### config.mk
export PLATFORM = ihp-sg13g2
export DESIGN_NAME = ps2_clk_edge_filter
export DESIGN_NICKNAME = d
export VERILOG_FILES = /design/src/rtl/ps2_clk_edge_filter.sv
export SDC_FILE = /design/constraint.sdc
export NUM_CORES = 1
export LEC_CHECK = 0
export BUFFER_PORTS_ARGS = -buffer_cell sg13g2_buf_1
export CAP_MARGIN = 10
export CORE_AREA = 35 35 99 102
export DETAILED_ROUTE_END_ITERATION = 10
export DIE_AREA = 0 0 134 137
export PLACE_DENSITY = 0.73
export SYNTH_ARGS = -nofsm -noshare
export SYNTH_HDL_FRONTEND = slang
export SYNTH_SLANG_ARGS = --single-unit
### constraint.sdc
create_clock -name clk -period 1.96 [get_ports clk]
set_clock_uncertainty 0.15 [all_clocks]
set_input_delay 0.588 -clock clk [delete_from_list [all_inputs] [get_ports clk]]
set_output_delay 0.588 -clock clk [all_outputs]
set_load 0.03 [all_outputs]
### src/rtl/ps2_clk_edge_filter.sv
// PS/2 clock conditioner: synchroniser, divided sampling, run-length glitch filter, edge strobes, idle flag.
// Define PS2_GLITCH_CNT_EN to add the saturating o_glitch_cnt output.
module ps2_clk_edge_filter #(
  parameter int SAMPLING_BIT_SIZE = 5,
  parameter int SYNC_STAGES       = 2,
  parameter int FILTER_LEN        = 4,
  parameter int IDLE_SAMPLES      = 64
) (
  input  logic       clk,
  input  logic       i_rst_n,
  input  logic       i_sclr,
  input  logic       i_ps2_clk,
  output logic       o_clk_filt,
  output logic       o_negedge_en,
  output logic       o_posedge_en,
  output logic       o_idle
`ifdef PS2_GLITCH_CNT_EN
  ,
  output logic [7:0] o_glitch_cnt
`endif
);

  localparam int STAB_W = $clog2(FILTER_LEN + 1);
  localparam int IDLE_W = $clog2(IDLE_SAMPLES + 1);
  localparam logic [IDLE_W-1:0] IDLE_MAX = IDLE_W'(IDLE_SAMPLES);

  typedef enum logic {ST_STABLE, ST_QUAL} state_t;

  logic [SYNC_STAGES-1:0]       sync_reg;
  logic [SAMPLING_BIT_SIZE-1:0] samp_cnt_reg;
  state_t                       state_reg, state_next;
  logic [STAB_W-1:0]            stab_cnt_reg, stab_cnt_next;
  logic                         clk_filt_reg, clk_filt_next;
  logic                         clk_filt_dly_reg;
  logic [IDLE_W-1:0]            idle_cnt_reg, idle_cnt_next;
  logic                         negedge_reg, posedge_reg;
  logic                         s_ps2_sync;
  logic                         s_sample_en;
  logic                         differs;
`ifdef PS2_GLITCH_CNT_EN
  logic                         glitch_evt;
  logic [7:0]                   glitch_cnt_reg;
`endif

  assign s_ps2_sync  = sync_reg[SYNC_STAGES-1];
  assign s_sample_en = &samp_cnt_reg;
  assign differs     = (s_ps2_sync != clk_filt_reg);

  // Filter decisions and the idle count only move on sample enables.
  always_comb begin
    state_next    = state_reg;
    stab_cnt_next = stab_cnt_reg;
    clk_filt_next = clk_filt_reg;
    idle_cnt_next = idle_cnt_reg;
`ifdef PS2_GLITCH_CNT_EN
    glitch_evt    = 1'b0;
`endif
    if (s_sample_en) begin
      case (state_reg)
        ST_STABLE: begin
          if (differs) begin
            if (FILTER_LEN == 1) begin
              clk_filt_next = ~clk_filt_reg;
            end else begin
              stab_cnt_next = STAB_W'(1);
              state_next    = ST_QUAL;
            end
          end
        end
        ST_QUAL: begin
          if (differs) begin
            if (int'(stab_cnt_reg) + 1 == FILTER_LEN) begin
              clk_filt_next = ~clk_filt_reg;
              stab_cnt_next = '0;
              state_next    = ST_STABLE;
            end else begin
              stab_cnt_next = stab_cnt_reg + 1'b1;
            end
          end else begin
            stab_cnt_next = '0;
            state_next    = ST_STABLE;
`ifdef PS2_GLITCH_CNT_EN
            glitch_evt    = 1'b1;
`endif
          end
        end
        default: begin
          stab_cnt_next = '0;
          state_next    = ST_STABLE;
        end
      endcase
      // Using the next level lets o_idle drop in the same clk the filtered level falls.
      if (!clk_filt_next) begin
        idle_cnt_next = '0;
      end else if (idle_cnt_reg != IDLE_MAX) begin
        idle_cnt_next = idle_cnt_reg + 1'b1;
      end
    end
  end

  always_ff @(posedge clk or negedge i_rst_n) begin
    if (!i_rst_n) begin
      sync_reg         <= '1;
      samp_cnt_reg     <= '0;
      state_reg        <= ST_STABLE;
      stab_cnt_reg     <= '0;
      clk_filt_reg     <= 1'b1;
      clk_filt_dly_reg <= 1'b1;
      idle_cnt_reg     <= '0;
      negedge_reg      <= 1'b0;
      posedge_reg      <= 1'b0;
    end else if (i_sclr) begin
      sync_reg         <= '1;
      samp_cnt_reg     <= '0;
      state_reg        <= ST_STABLE;
      stab_cnt_reg     <= '0;
      clk_filt_reg     <= 1'b1;
      clk_filt_dly_reg <= 1'b1;
      idle_cnt_reg     <= '0;
      negedge_reg      <= 1'b0;
      posedge_reg      <= 1'b0;
    end else begin
      sync_reg         <= {sync_reg[SYNC_STAGES-2:0], i_ps2_clk};
      samp_cnt_reg     <= samp_cnt_reg + 1'b1;
      state_reg        <= state_next;
      stab_cnt_reg     <= stab_cnt_next;
      clk_filt_reg     <= clk_filt_next;
      clk_filt_dly_reg <= clk_filt_reg;
      idle_cnt_reg     <= idle_cnt_next;
      // Strobe fires the clk after the filtered level has changed.
      negedge_reg      <= clk_filt_dly_reg & ~clk_filt_reg;
      posedge_reg      <= ~clk_filt_dly_reg & clk_filt_reg;
    end
  end

`ifdef PS2_GLITCH_CNT_EN
  always_ff @(posedge clk or negedge i_rst_n) begin
    if (!i_rst_n) begin
      glitch_cnt_reg <= '0;
    end else if (i_sclr) begin
      glitch_cnt_reg <= '0;
    end else if (glitch_evt && (glitch_cnt_reg != 8'hFF)) begin
      glitch_cnt_reg <= glitch_cnt_reg + 8'd1;
    end
  end

  assign o_glitch_cnt = glitch_cnt_reg;
`endif

  assign o_clk_filt   = clk_filt_reg;
  assign o_negedge_en = negedge_reg;
  assign o_posedge_en = posedge_reg;
  assign o_idle       = (idle_cnt_reg == IDLE_MAX);

endmodule
; Word-level counts from Yosys, hierarchy flattened
; Cells that the tools add are included.
[op_classes]
addsub = 4
eq_ne = 6
mux = 27
n_bitwise = 5
reduce_logical = 4
[ops]
columns = cell, n
row1 = two-way mux 7 bit, 4
row2 = two-way mux 3 bit, 5
row3 = two-way mux 1 bit, 14
row4 = "adder 7 x 1 -> 7 bit, second input constant", 1
row5 = "== test 7 bit, second input constant", 1
row6 = "inequality test 7 bit, second input constant", 1
row7 = case mux 3 bit (2 select lines), 1
row8 = "adder 5 x 1 -> 5 bit, second input constant", 1
row9 = two-way mux 5 bit, 1
row10 = AND reduction 5 bit, 1
row11 = "adder 3 x 1 -> 4 bit, second input constant", 1
row12 = "== test 4 x 3 -> 1 bit, second input constant", 1
row13 = AND reduction 2 bit, 2
row14 = "adder 3 x 1 -> 3 bit, second input constant", 1
row15 = "inequality test 3 x 2 -> 1 bit, second input constant", 1
row16 = "inequality test 3 bit, second input constant", 1
row17 = NOT 1 bit, 3
row18 = bitwise AND 1 bit, 2
row19 = two-way mux 2 bit, 1
row20 = case mux 1 bit (2 select lines), 1
row21 = nonzero test 2 bit, 1
row22 = inequality test 1 bit, 1
[word_totals]
ff_bits = 22
elab_cells = 55

; Logic depth before layout (Yosys ltp)
; Gate-level depths: netlist of run 1.
[logic_depth]
ltp_word = 9
depth_mapped = 5
ltp_nobuf = 4

; Least setup slack after synthesis of run 1
; No wires, ideal clock.
[synth_path]
kind = reg2out
start = reg idle_cnt_reg[3]
end = out o_idle
arrival_ns = 0.744
path_slack_ns = 0.478
stages_incl_launch_ff = 3
path_buffers = 0
cell_sequence = dfrbpq_1 or4_1 nor3_1
[synth_via]
elab_chain_len = 1
[synth_lines]
columns = item, line_no
row1 = from (decl), 35  ; logic [IDLE_W-1:0] idle_cnt_reg, idle_cnt_next;
row2 = from (signal assigned), 129  ; idle_cnt_reg <= idle_cnt_next;
row3 = == test 7 bit, 153  ; assign o_idle = (idle_cnt_reg == IDLE_MAX);
row4 = to (decl), 16  ; output logic o_idle
; Every way passes these cells.

; Worst setup path in the final report of run 1
; Ends and elaborated chain as after synthesis.

==> key figures, run 1 <==
Timing
  – RSZ-0062 raised after global routing: false
  – # setup viols final: 0
  – Maximum clock rate: 596 MHz
  – Slew Limit Fails: 0
  – Post-layout min period: 1.68 ns
  – Endpoints failing hold: 0
  – Max-fanout violation count: 0
  – Worst Max-Slew Pin Slew: 0.380 ns
  – Setup TNS: 0 ns
  – Headroom to the max-slew limit: 84.9%
  – Final period util: 85.6%

Global route
  – Initial antenna violation count: 0
  – Largest net degree at the start of global routing: 9
  – Tot GR Track Use: 2.63%
  – Vias in the first global route: 962
  – Remaining Overflow, GRT: 0
  – First-pass GRT wire length: 5640 µm

Finish
  – Antenna cells: 0
  – Finished layout cell area: 0.00223 mm²
  – Area Growth Syn to Fin: 4.96%
  – Fin nets: 154
  – Max reg flops: 7
  – Filler cells: 229
  – Layout Cells excl Fill: 150
  – Layout cell share with drive strength beyond 1: 6.00%

Critical path
  – CP max FO: 6
  – R2R Path Start: state_reg$_DFFE_PN0P_
  – Critical path class: reg -> out
  – Stages on worst setup path: 3
  – Delay-heaviest family, CP: simple AND/OR/NAND/NOR gates
  – Worst setup EP type: output pin
  – FF-to-FF path depth: 4
  – Worst path max stage delay: 0.24 ns
  – Bufs and invs on worst path: 1
  – Worst EP required: 1.22 ns
  – Terminus of the critical flop-to-flop path: idle_cnt_reg[5]$_DFFE_PN0P_
  – FF-to-FF setup slack: 0.74 ns
  – CP startpoint: idle_cnt_reg[3]$_DFFE_PN0P_
  – Slowest-stage cell, CP: or4_1
  – Setup crit start kind: flop
  – Critical path endpoint: o_idle
  – CP cell instances: or4_1 > nor3_1 > buf_1
  – Critical Path AT: 0.94 ns

Logic synthesis
  – Post-Syn Area: 0.00212 mm²
  – Syn Area/Cell: 15.8 µm²
  – Library cells used by synthesis: 26
  – Mapped Cells: 134
  – Synth top area share: 50.8%
  – Register area share after synthesis: 50.8%
  – Mapped Nets: 138
  – FF+latch count, synth: 22
  – Top FF cell, synth: dfrbpq_1
  – Synth area leader: dfrbpq_1
  – Top post-synthesis cells by area: dfrbpq_1 51%, o21ai_1 6.0%, nor2_1 5.1%
  – Yosys Warn Count: 1

Floorplan
  – # IOs: 8
  – Die area: 0.0184 mm²
  – Die height: 137 µm
  – Initial core utilization: 54.9%
  – Tap cells: 0
  – Die width: 134 µm
  – Row cnt: 16
  – Core Area: 0.00386 mm²

Status
  – Status: completed

Clock network
  – CTS buffer count: 5
  – Longest Clk Path Bufs: 2
  – TritonCTS clock tree: built
  – CTS Root Cell: buf_2
  – Clock latency on the worst-skew pair: 0.20 ns
  – Sink Count: 22
  – Worst-path clk slew: 0.07 ns
  – Setup bufs post-CTS: 0
  – Number of hold buffers added after CTS: 0
  – # resized after CTS: 0
  – CTS H-tree depth: 2

Power
  – Peak VDD IR: 1.53 mV
  – Static leakage: 106 nW
  – Power Density: 352 mW/mm²

Route
  – Via count: 970
  – 1st-pass router iterations: 4
  – DRC viols: 0
  – Final wirelength: 3450 µm
  – Routed vias/inst: 6.47
  – Routed len/inst: 23.0 µm
  – Detail Route Antenna Nets: 0
  – Initial DRC Count: 65

Place
  – Placed cell count: 143
  – Detail Placement HPWL: 2570 µm
  – I/O Buffers: 7
  – Placed inst area: 0.00217 mm²
  – Final Wtd Congestion: 0.480

Min path
  – Min-delay worst type: reg -> reg

Flow run
  – # Max-Cap Violations: 0
[how the worst min path moves through the flow]
stage               slack, ns                      to  cells past startpoint                  startpoint
floorplan                0.08  o_negedge_en$_DFF_PN0_                      1  clk_filt_dly_reg$_DFF_PN1_
global placement         0.09  o_negedge_en$_DFF_PN0_                      1  clk_filt_dly_reg$_DFF_PN1_
detailed placement       0.10  o_negedge_en$_DFF_PN0_                      1  clk_filt_dly_reg$_DFF_PN1_
CTS                      0.12  o_negedge_en$_DFF_PN0_                      1  clk_filt_dly_reg$_DFF_PN1_
global route             0.13   sync_reg[1]$_DFF_PN1_                      1       sync_reg[0]$_DFF_PN1_
finish                   0.11  o_negedge_en$_DFF_PN0_                      1  clk_filt_dly_reg$_DFF_PN1_
[stage by stage]
stage / hold WS (ns) / util, % / setup WS [ns] / total power [mW]
finish: 0.115 / 57.7 / 0.283 / 0.783
global route: 0.131 / 57.7 / 0.218 / 0.800
CTS: 0.119 / 57.7 / 0.271 / 0.785
detailed placement: 0.101 / 56.2 / 0.411 / 0.647
global placement: 0.0942 / 56.2 / 0.424 / 0.646
floorplan: 0.0796 / - / 0.478 / 0.637
[cells in the final DEF (no fill, tap or decap)]
master,n
buf_2,5
nor4_1,2
nor2b_1,3
xnor2_1,2
nand2_2,1
and4_1,2
nand3b_1,1
nand2b_1,3
or2_1,2
inv_1,11
nand2_1,13
nor3_2,1
nand3_1,11
nand4_1,9
buf_1,11
a21oi_2,1
and2_1,4
a21o_1,1
nor3_1,3
dfrbpq_1,22
nor4_2,1
nor2_1,15
or4_1,1
a21oi_1,8
xor2_1,3
o21ai_1,14
[Yosys cell counts, types with 4 or more instances]
cell,number
o21ai_1,14
nand4_1,9
and2_1,4
inv_1,9
nand3_1,11
nor2_1,15
nand2_1,13
a21oi_1,8
dfrbpq_1,22
[area by class of cell]
class	instances	area [µm²]	share of cell area [%]
Timing Repair Buffer	11	79.8	3.59
Clock inverter	2	10.9	0.489
Clock buffer	5	45.4	2.04
Inverter	9	49.0	2.20
Sequential cell	22	1080	48.4
Multi-Input combinational cell	101	963	43.3
[power by group]
| group | internal, mW | switching (mW) |
|---|---|---|
| logic | 0.00654 | 0.0149 |
| registers | 0.609 | 0.00501 |
| clock network | 0.0540 | 0.0928 |
| total | 0.670 | 0.113 |
[per-layer routing]
layer / vias to the layer above / track usage [%] / wire length, µm
Metal1: 518 / - / -
Metal4: 0 / 0 / 67
Metal5: - / 0 / 0
Metal3: 18 / 4.54 / 1630
Metal2: 434 / 6.09 / 1750
[kinds of logic (layout without fill, tap and decap cells)]
group | Yosys count | after routing | synth area share, %
AO/OA/AOI/OAI | 24 | 24 | 10.7
XOR/XNOR | 5 | 5 | 3.42
buffers and inverters | 11 | 27 | 3.76
flip-flops | 22 | 22 | 50.8
AND/OR/NAND/NOR | 72 | 72 | 31.3
No activity file was read; power rests on OpenSTA's default activity.
==> inputs of run 2 (changes only) <==
--- a/config.mk
+++ b/config.mk
@@ -5,8 +5,8 @@
 export SDC_FILE = /design/constraint.sdc
 export NUM_CORES = 1
 export LEC_CHECK = 0
-export BUFFER_PORTS_ARGS = -buffer_cell sg13g2_buf_1
-export CAP_MARGIN = 10
+export BUFFER_PORTS_ARGS = -buffer_cell sg13g2_buf_2
+export CAP_MARGIN = 40
 export CORE_AREA = 35 35 99 102
 export DETAILED_ROUTE_END_ITERATION = 10
 export DIE_AREA = 0 0 134 137
==> key figures, run 2 (synthesis results as in run 1) <==
Critical path
  – CP startpoint: idle_cnt_reg[3]$_DFFE_PN0P_ (unchanged)
  – Worst setup EP type: output pin (unchanged)
  – Worst EP required: 1.22 ns (about the same)
  – Critical path class: reg -> out (unchanged)
  – Critical Path AT: 0.93 ns (was 0.94 ns)
  – Slowest-stage cell, CP: or4_1 (unchanged)
  – Worst path max stage delay: 0.26 ns (was 0.24 ns)
  – Setup crit start kind: flop (unchanged)
  – R2R Path Start: samp_cnt_reg[0]$_DFF_PN0_ (was state_reg$_DFFE_PN0P_)
  – CP max FO: 6 (unchanged)
  – CP cell instances: or4_1 > nor3_1 > buf_2 (was or4_1 > nor3_1 > buf_1)

Timing
  – Worst Max-Slew Pin Slew: 0.381 ns (was 0.380 ns)
  – Setup TNS: 0 ns (unchanged)
  – # setup viols final: 0 (unchanged)
  – RSZ-0062 raised after global routing: false (unchanged)
  – Headroom to the max-slew limit: 84.8% (was 84.9%)
  – Slew Limit Fails: 0 (unchanged)
  – Max-fanout violation count: 0 (unchanged)
  – WHS: 0.105 ns (was 0.115 ns)
  – Maximum clock rate: 599 MHz (was 596 MHz)
  – Worst setup margin: 0.292 ns (was 0.283 ns)
  – Post-layout min period: 1.67 ns (was 1.68 ns)
  – Endpoints failing hold: 0 (unchanged)
  – Final period util: 85.1% (was 85.6%)

Clock network
  – CTS buffer count: 5 (unchanged)
  – Sink Count: 22 (unchanged)
  – Number of hold buffers added after CTS: 0 (unchanged)
  – # resized after CTS: 0 (unchanged)
  – CTS Root Cell: buf_2 (unchanged)
  – TritonCTS clock tree: built (unchanged)
  – CTS H-tree depth: 2 (unchanged)
  – Clock latency on the worst-skew pair: 0.19 ns (was 0.20 ns)
  – Longest Clk Path Bufs: 2 (unchanged)
  – Worst-path clk slew: 0.07 ns (about the same)
  – Setup bufs post-CTS: 0 (unchanged)

Min path
  – HP Start: clk_filt_dly_reg$_DFF_PN1_ (unchanged)
  – Min-delay worst type: reg -> reg (unchanged)

Floorplan
  – Core Area: 0.00386 mm² (unchanged)
  – # IOs: 8 (unchanged)
  – Tap cells: 0 (unchanged)
  – Die width: 134 µm (unchanged)
  – Row cnt: 16 (unchanged)
  – Initial core utilization: 54.9% (unchanged)
  – Die height: 137 µm (unchanged)
  – Die area: 0.0184 mm² (unchanged)

Status
  – Status: completed (unchanged)

Route
  – 1st-pass router iterations: 4 (unchanged)
  – Via count: 999 (was 970)
  – Routed len/inst: 23.1 µm (was 23.0 µm)
  – Initial DRC Count: 53 (was 65)
  – Final wirelength: 3490 µm (was 3450 µm)
  – DRC viols: 0 (unchanged)
  – Detail Route Antenna Nets: 0 (unchanged)
  – Routed vias/inst: 6.62 (was 6.47)

Place
  – Final Wtd Congestion: 0.477 (was 0.480)
  – Detail Placement HPWL: 2630 µm (was 2570 µm)
  – Pre-CTS setup slack: 0.432 ns (was 0.411 ns)
  – I/O Buffers: 7 (unchanged)
  – Placed cell count: 144 (was 143)
  – Placed inst area: 0.00219 mm² (was 0.00217 mm²)

Power
  – Peak VDD IR: 1.31 mV (was 1.53 mV)
  – Static leakage: 108 nW (was 106 nW)
  – Overall power: 782 µW (was 783 µW)
  – Reg power frac: 78.5% (about the same)
  – Internal: 671 µW (was 670 µW)
  – P_sw: 111 µW (was 113 µW)
  – Combinational power share: 2.9% (was 2.7%)
  – Power Density: 348 mW/mm² (was 352 mW/mm²)
  – Clock power frac: 18.6% (was 18.8%)
  – Switching share of power: 14.2% (was 14.4%)

Finish
  – Most common cell after layout, fill and taps aside: dfrbpq_1 (unchanged)
  – Finished Core Util: 58.2% (was 57.7%)
  – Filler cells: 216 (was 229)
  – Layout cell share with drive strength beyond 1: 10.6% (was 6.00%)
  – Layout Cells excl Fill: 151 (was 150)
  – Finished layout cell area: 0.00225 mm² (was 0.00223 mm²)
  – Area Growth Syn to Fin: 5.90% (was 4.96%)
  – Most frequent cells in the layout: 22 x dfrbpq_1, 15 x nor2_1, 14 x o21ai_1 (unchanged)
  – Fin nets: 155 (was 154)
  – Area of the multi-input gates: 963 µm² (unchanged)
  – Max reg flops: 7 (unchanged)
  – Antenna cells: 0 (unchanged)
  – Reg area: 0.00108 mm² (unchanged)

Global route
  – Largest net degree at the start of global routing: 9 (unchanged)
  – Vias in the first global route: 988 (was 962)
  – Initial antenna violation count: 0 (unchanged)
  – First-pass GRT wire length: 5620 µm (was 5640 µm)
  – Tot GR Track Use: 2.60% (was 2.63%)
  – Remaining Overflow, GRT: 0 (unchanged)

Flow run
  – # Max-Cap Violations: 0 (unchanged)
run 2: worst max-delay path: cells and delay by family (launching register included):
| kind | cells | cell delay (ns) |
|---|---|---|
| flip-flops | 1 | 0.23 |
| buffers and inverters | 1 | 0.14 |
| AND/OR/NAND/NOR | 2 | 0.37 |
run 2: power by group through the flow:
stage,registers [mW],clock network [mW],logic [mW]
floorplan,0.624,0,0.0128
global placement,0.625,0,0.0223
detailed placement,0.625,0,0.0228
CTS,0.613,0.152,0.0230
global route,0.612,0.165,0.0252
finish,0.614,0.145,0.0230
run 2: layout make-up:
cell class                 instances  share of cell area (%)
sequential                        22                    48.0
inverter                           9                    2.18
clock inverter                     2                   0.485
timing repair buffer              12                    4.44
clock buffer                       5                    2.02
multi-input combinational        101                    42.9
run 2: worst paths after layout:
path	endpoint	slack (ns)	depth (start not counted)
max in group asynchronous	samp_cnt_reg[2]$_DFF_PN0_	0.90	2
min in group asynchronous	idle_cnt_reg[4]$_DFFE_PN0P_	0.47	1
min	o_negedge_en$_DFF_PN0_	0.10	1
min reg2reg	o_negedge_en$_DFF_PN0_	0.10	1
max	o_idle	0.29	3
max reg2reg	idle_cnt_reg[4]$_DFFE_PN0P_	0.75	4
run 2: routing by layer:
metal   wire, µm  global-route usage (%)  vias to the layer above  part of all wire (%)
Metal2      1780                    6.00                      458                    51
Metal4        64                       0                        0                   1.8
Metal1         -                       -                      518                     -
Metal5         0                       0                        -                     0
Metal3      1650                    4.52                       23                    47
==> inputs of run 3 (changes only) <==
--- a/config.mk
+++ b/config.mk
@@ -7,10 +7,13 @@
 export LEC_CHECK = 0
 export BUFFER_PORTS_ARGS = -buffer_cell sg13g2_buf_2
 export CAP_MARGIN = 40
-export CORE_AREA = 35 35 99 102
+export CELL_PAD_IN_SITES_DETAIL_PLACEMENT = 1
+export CELL_PAD_IN_SITES_GLOBAL_PLACEMENT = 1
+export CORE_AREA = 35 35 100 103
+export CTS_BUF_LIST = sg13g2_buf_2 sg13g2_buf_4 sg13g2_buf_8
 export DETAILED_ROUTE_END_ITERATION = 10
-export DIE_AREA = 0 0 134 137
-export PLACE_DENSITY = 0.73
+export DIE_AREA = 0 0 135 138
+export PLACE_DENSITY_LB_ADDON = 0.1
 export SYNTH_ARGS = -nofsm -noshare
 export SYNTH_HDL_FRONTEND = slang
 export SYNTH_SLANG_ARGS = --single-unit
==> key figures, run 3 (synthesis results as in run 1) <==
Floorplan
  – Die height: 138 µm (was 137 µm)
  – Row cnt: 17 (was 16)
  – Core Area: 0.00416 mm² (was 0.00386 mm²)
  – Die width: 135 µm (was 134 µm)
  – # IOs: 8 (unchanged)
  – Initial core utilization: 50.9% (was 54.9%)
  – Die area: 0.0186 mm² (was 0.0184 mm²)
  – Tap cells: 0 (unchanged)

Critical path
  – Delay-heaviest family, CP: simple AND/OR/NAND/NOR gates (unchanged)
  – Critical path class: reg -> out (unchanged)
  – Worst EP required: 1.22 ns (about the same)
  – Setup crit start kind: flop (unchanged)
  – FF-to-FF setup slack: 0.74 ns (was 0.75 ns)
  – Bufs and invs on worst path: 1 (unchanged)
  – CP max FO: 6 (unchanged)
  – Slowest-stage cell, CP: or4_1 (unchanged)
  – Worst path max stage delay: 0.25 ns (was 0.26 ns)
  – Worst setup EP type: output pin (unchanged)
  – CP cell instances: or4_1 > nor3_1 > buf_2 (unchanged)
  – Critical Path AT: 0.96 ns (was 0.93 ns)

Clock network
  – CTS Root Cell: buf_2 (unchanged)
  – Clock latency on the worst-skew pair: 0.20 ns (was 0.19 ns)
  – CTS buffer count: 5 (unchanged)
  – Worst-path clk slew: 0.07 ns (about the same)
  – CTS H-tree depth: 2 (unchanged)
  – Longest Clk Path Bufs: 2 (unchanged)
  – Setup bufs post-CTS: 0 (unchanged)
  – TritonCTS clock tree: built (unchanged)
  – # resized after CTS: 0 (unchanged)
  – Sink Count: 22 (unchanged)
  – Number of hold buffers added after CTS: 0 (unchanged)

Route
  – Routed len/inst: 25.0 µm (was 23.1 µm)
  – Detail Route Antenna Nets: 0 (unchanged)
  – Via count: 985 (was 999)
  – Routed vias/inst: 6.52 (was 6.62)
  – Initial DRC Count: 49 (was 53)
  – 1st-pass router iterations: 4 (unchanged)
  – Final wirelength: 3780 µm (was 3490 µm)
  – DRC viols: 0 (unchanged)

Timing
  – Headroom to the max-slew limit: 85.6% (was 84.8%)
  – WHS: 0.113 ns (was 0.105 ns)
  – Final period util: 86.6% (was 85.1%)
  – Worst Max-Slew Pin Slew: 0.361 ns (was 0.381 ns)
  – Worst setup margin: 0.262 ns (was 0.292 ns)
  – Max-fanout violation count: 0 (unchanged)
  – Post-layout min period: 1.70 ns (was 1.67 ns)
  – # setup viols final: 0 (unchanged)
  – Slew Limit Fails: 0 (unchanged)
  – Maximum clock rate: 589 MHz (was 599 MHz)
  – Endpoints failing hold: 0 (unchanged)
  – Setup TNS: 0 ns (unchanged)
  – RSZ-0062 raised after global routing: false (unchanged)

Finish
  – Most common cell after layout, fill and taps aside: dfrbpq_1 (unchanged)
  – Antenna cells: 0 (unchanged)
  – Most frequent cells in the layout: 22 x dfrbpq_1, 15 x nor2_1, 14 x o21ai_1 (unchanged)
  – Layout Cells excl Fill: 151 (unchanged)
  – Finished Core Util: 53.9% (was 58.2%)
  – Fin nets: 155 (unchanged)
  – Area Growth Syn to Fin: 5.90% (unchanged)
  – Max reg flops: 7 (unchanged)
  – Layout cell share with drive strength beyond 1: 10.6% (unchanged)

Global route
  – Largest net degree at the start of global routing: 9 (unchanged)
  – Vias in the first global route: 1003 (was 988)
  – Tot GR Track Use: 3.00% (was 2.60%)
  – Metal3 GRT Util: 4.60% (was 4.52%)
  – First-pass GRT wire length: 6420 µm (was 5620 µm)
  – Remaining Overflow, GRT: 0 (unchanged)
  – Initial antenna violation count: 0 (unchanged)
  – Busiest grt layer: Metal2 (unchanged)
  – GR Util Metal4: 0% (unchanged)
  – Metal2 Usage GRT: 7.70% (was 6.00%)

Place
  – Detail Placement HPWL: 2960 µm (was 2630 µm)
  – Final Wtd Congestion: 0.471 (was 0.477)
  – Pre-CTS setup slack: 0.419 ns (was 0.432 ns)
  – Placed cell count: 144 (unchanged)
  – I/O Buffers: 7 (unchanged)

Status
  – Status: completed (unchanged)

Flow run
  – # Max-Cap Violations: 0 (unchanged)

Power
  – Power Density: 350 mW/mm² (was 348 mW/mm²)
  – Static leakage: 113 nW (was 108 nW)
  – Peak VDD IR: 2.18 mV (was 1.31 mV)

Min path
  – Min-delay worst type: reg -> reg (unchanged)
==> run 3: final cells by class <==
class,instances,area [µm²]
sequential,22,1080
clock inverter,2,10.9
clock buffer,5,45.4
fill,288,1920
multi-input combinational,101,963
timing repair buffer,12,99.8
inverter,9,49.0
==> run 3: worst paths after layout <==
path | cells past startpoint | to | startpoint
max in group asynchronous | 2 | idle_cnt_reg[4]$_DFFE_PN0P_ | i_rst_n
max reg2reg | 4 | idle_cnt_reg[6]$_DFFE_PN0P_ | idle_cnt_reg[1]$_DFFE_PN0P_
min reg2reg | 1 | o_negedge_en$_DFF_PN0_ | clk_filt_dly_reg$_DFF_PN1_
min in group asynchronous | 1 | stab_cnt_reg[2]$_DFFE_PN0P_ | i_rst_n
max | 3 | o_idle | idle_cnt_reg[3]$_DFFE_PN0P_
min | 1 | o_negedge_en$_DFF_PN0_ | clk_filt_dly_reg$_DFF_PN1_
==> run 3: through the flow <==
stage | total power, mW | instance area, µm²
floorplan | 0.637 | 2120
global placement | 0.647 | 2190
detailed placement | 0.648 | 2190
CTS | 0.791 | 2250
global route | 0.812 | 2250
finish | 0.786 | 2250
==> run 3: where the power goes <==
part / switching (mW) / total (mW) / internal, mW
clock network: 0.0955 / 0.150 / 0.0541
registers: 0.00463 / 0.614 / 0.609
logic: 0.0157 / 0.0232 / 0.00750
total: 0.116 / 0.786 / 0.671
==> run 3: metal layers <==
metal | part of all wire [%] | vias up | wire, µm
Metal3 | 40 | 10 | 1520
Metal2 | 59 | 458 | 2220
Metal1 | - | 517 | -
Metal5 | 0 | - | 0
Metal4 | 1.0 | 0 | 38
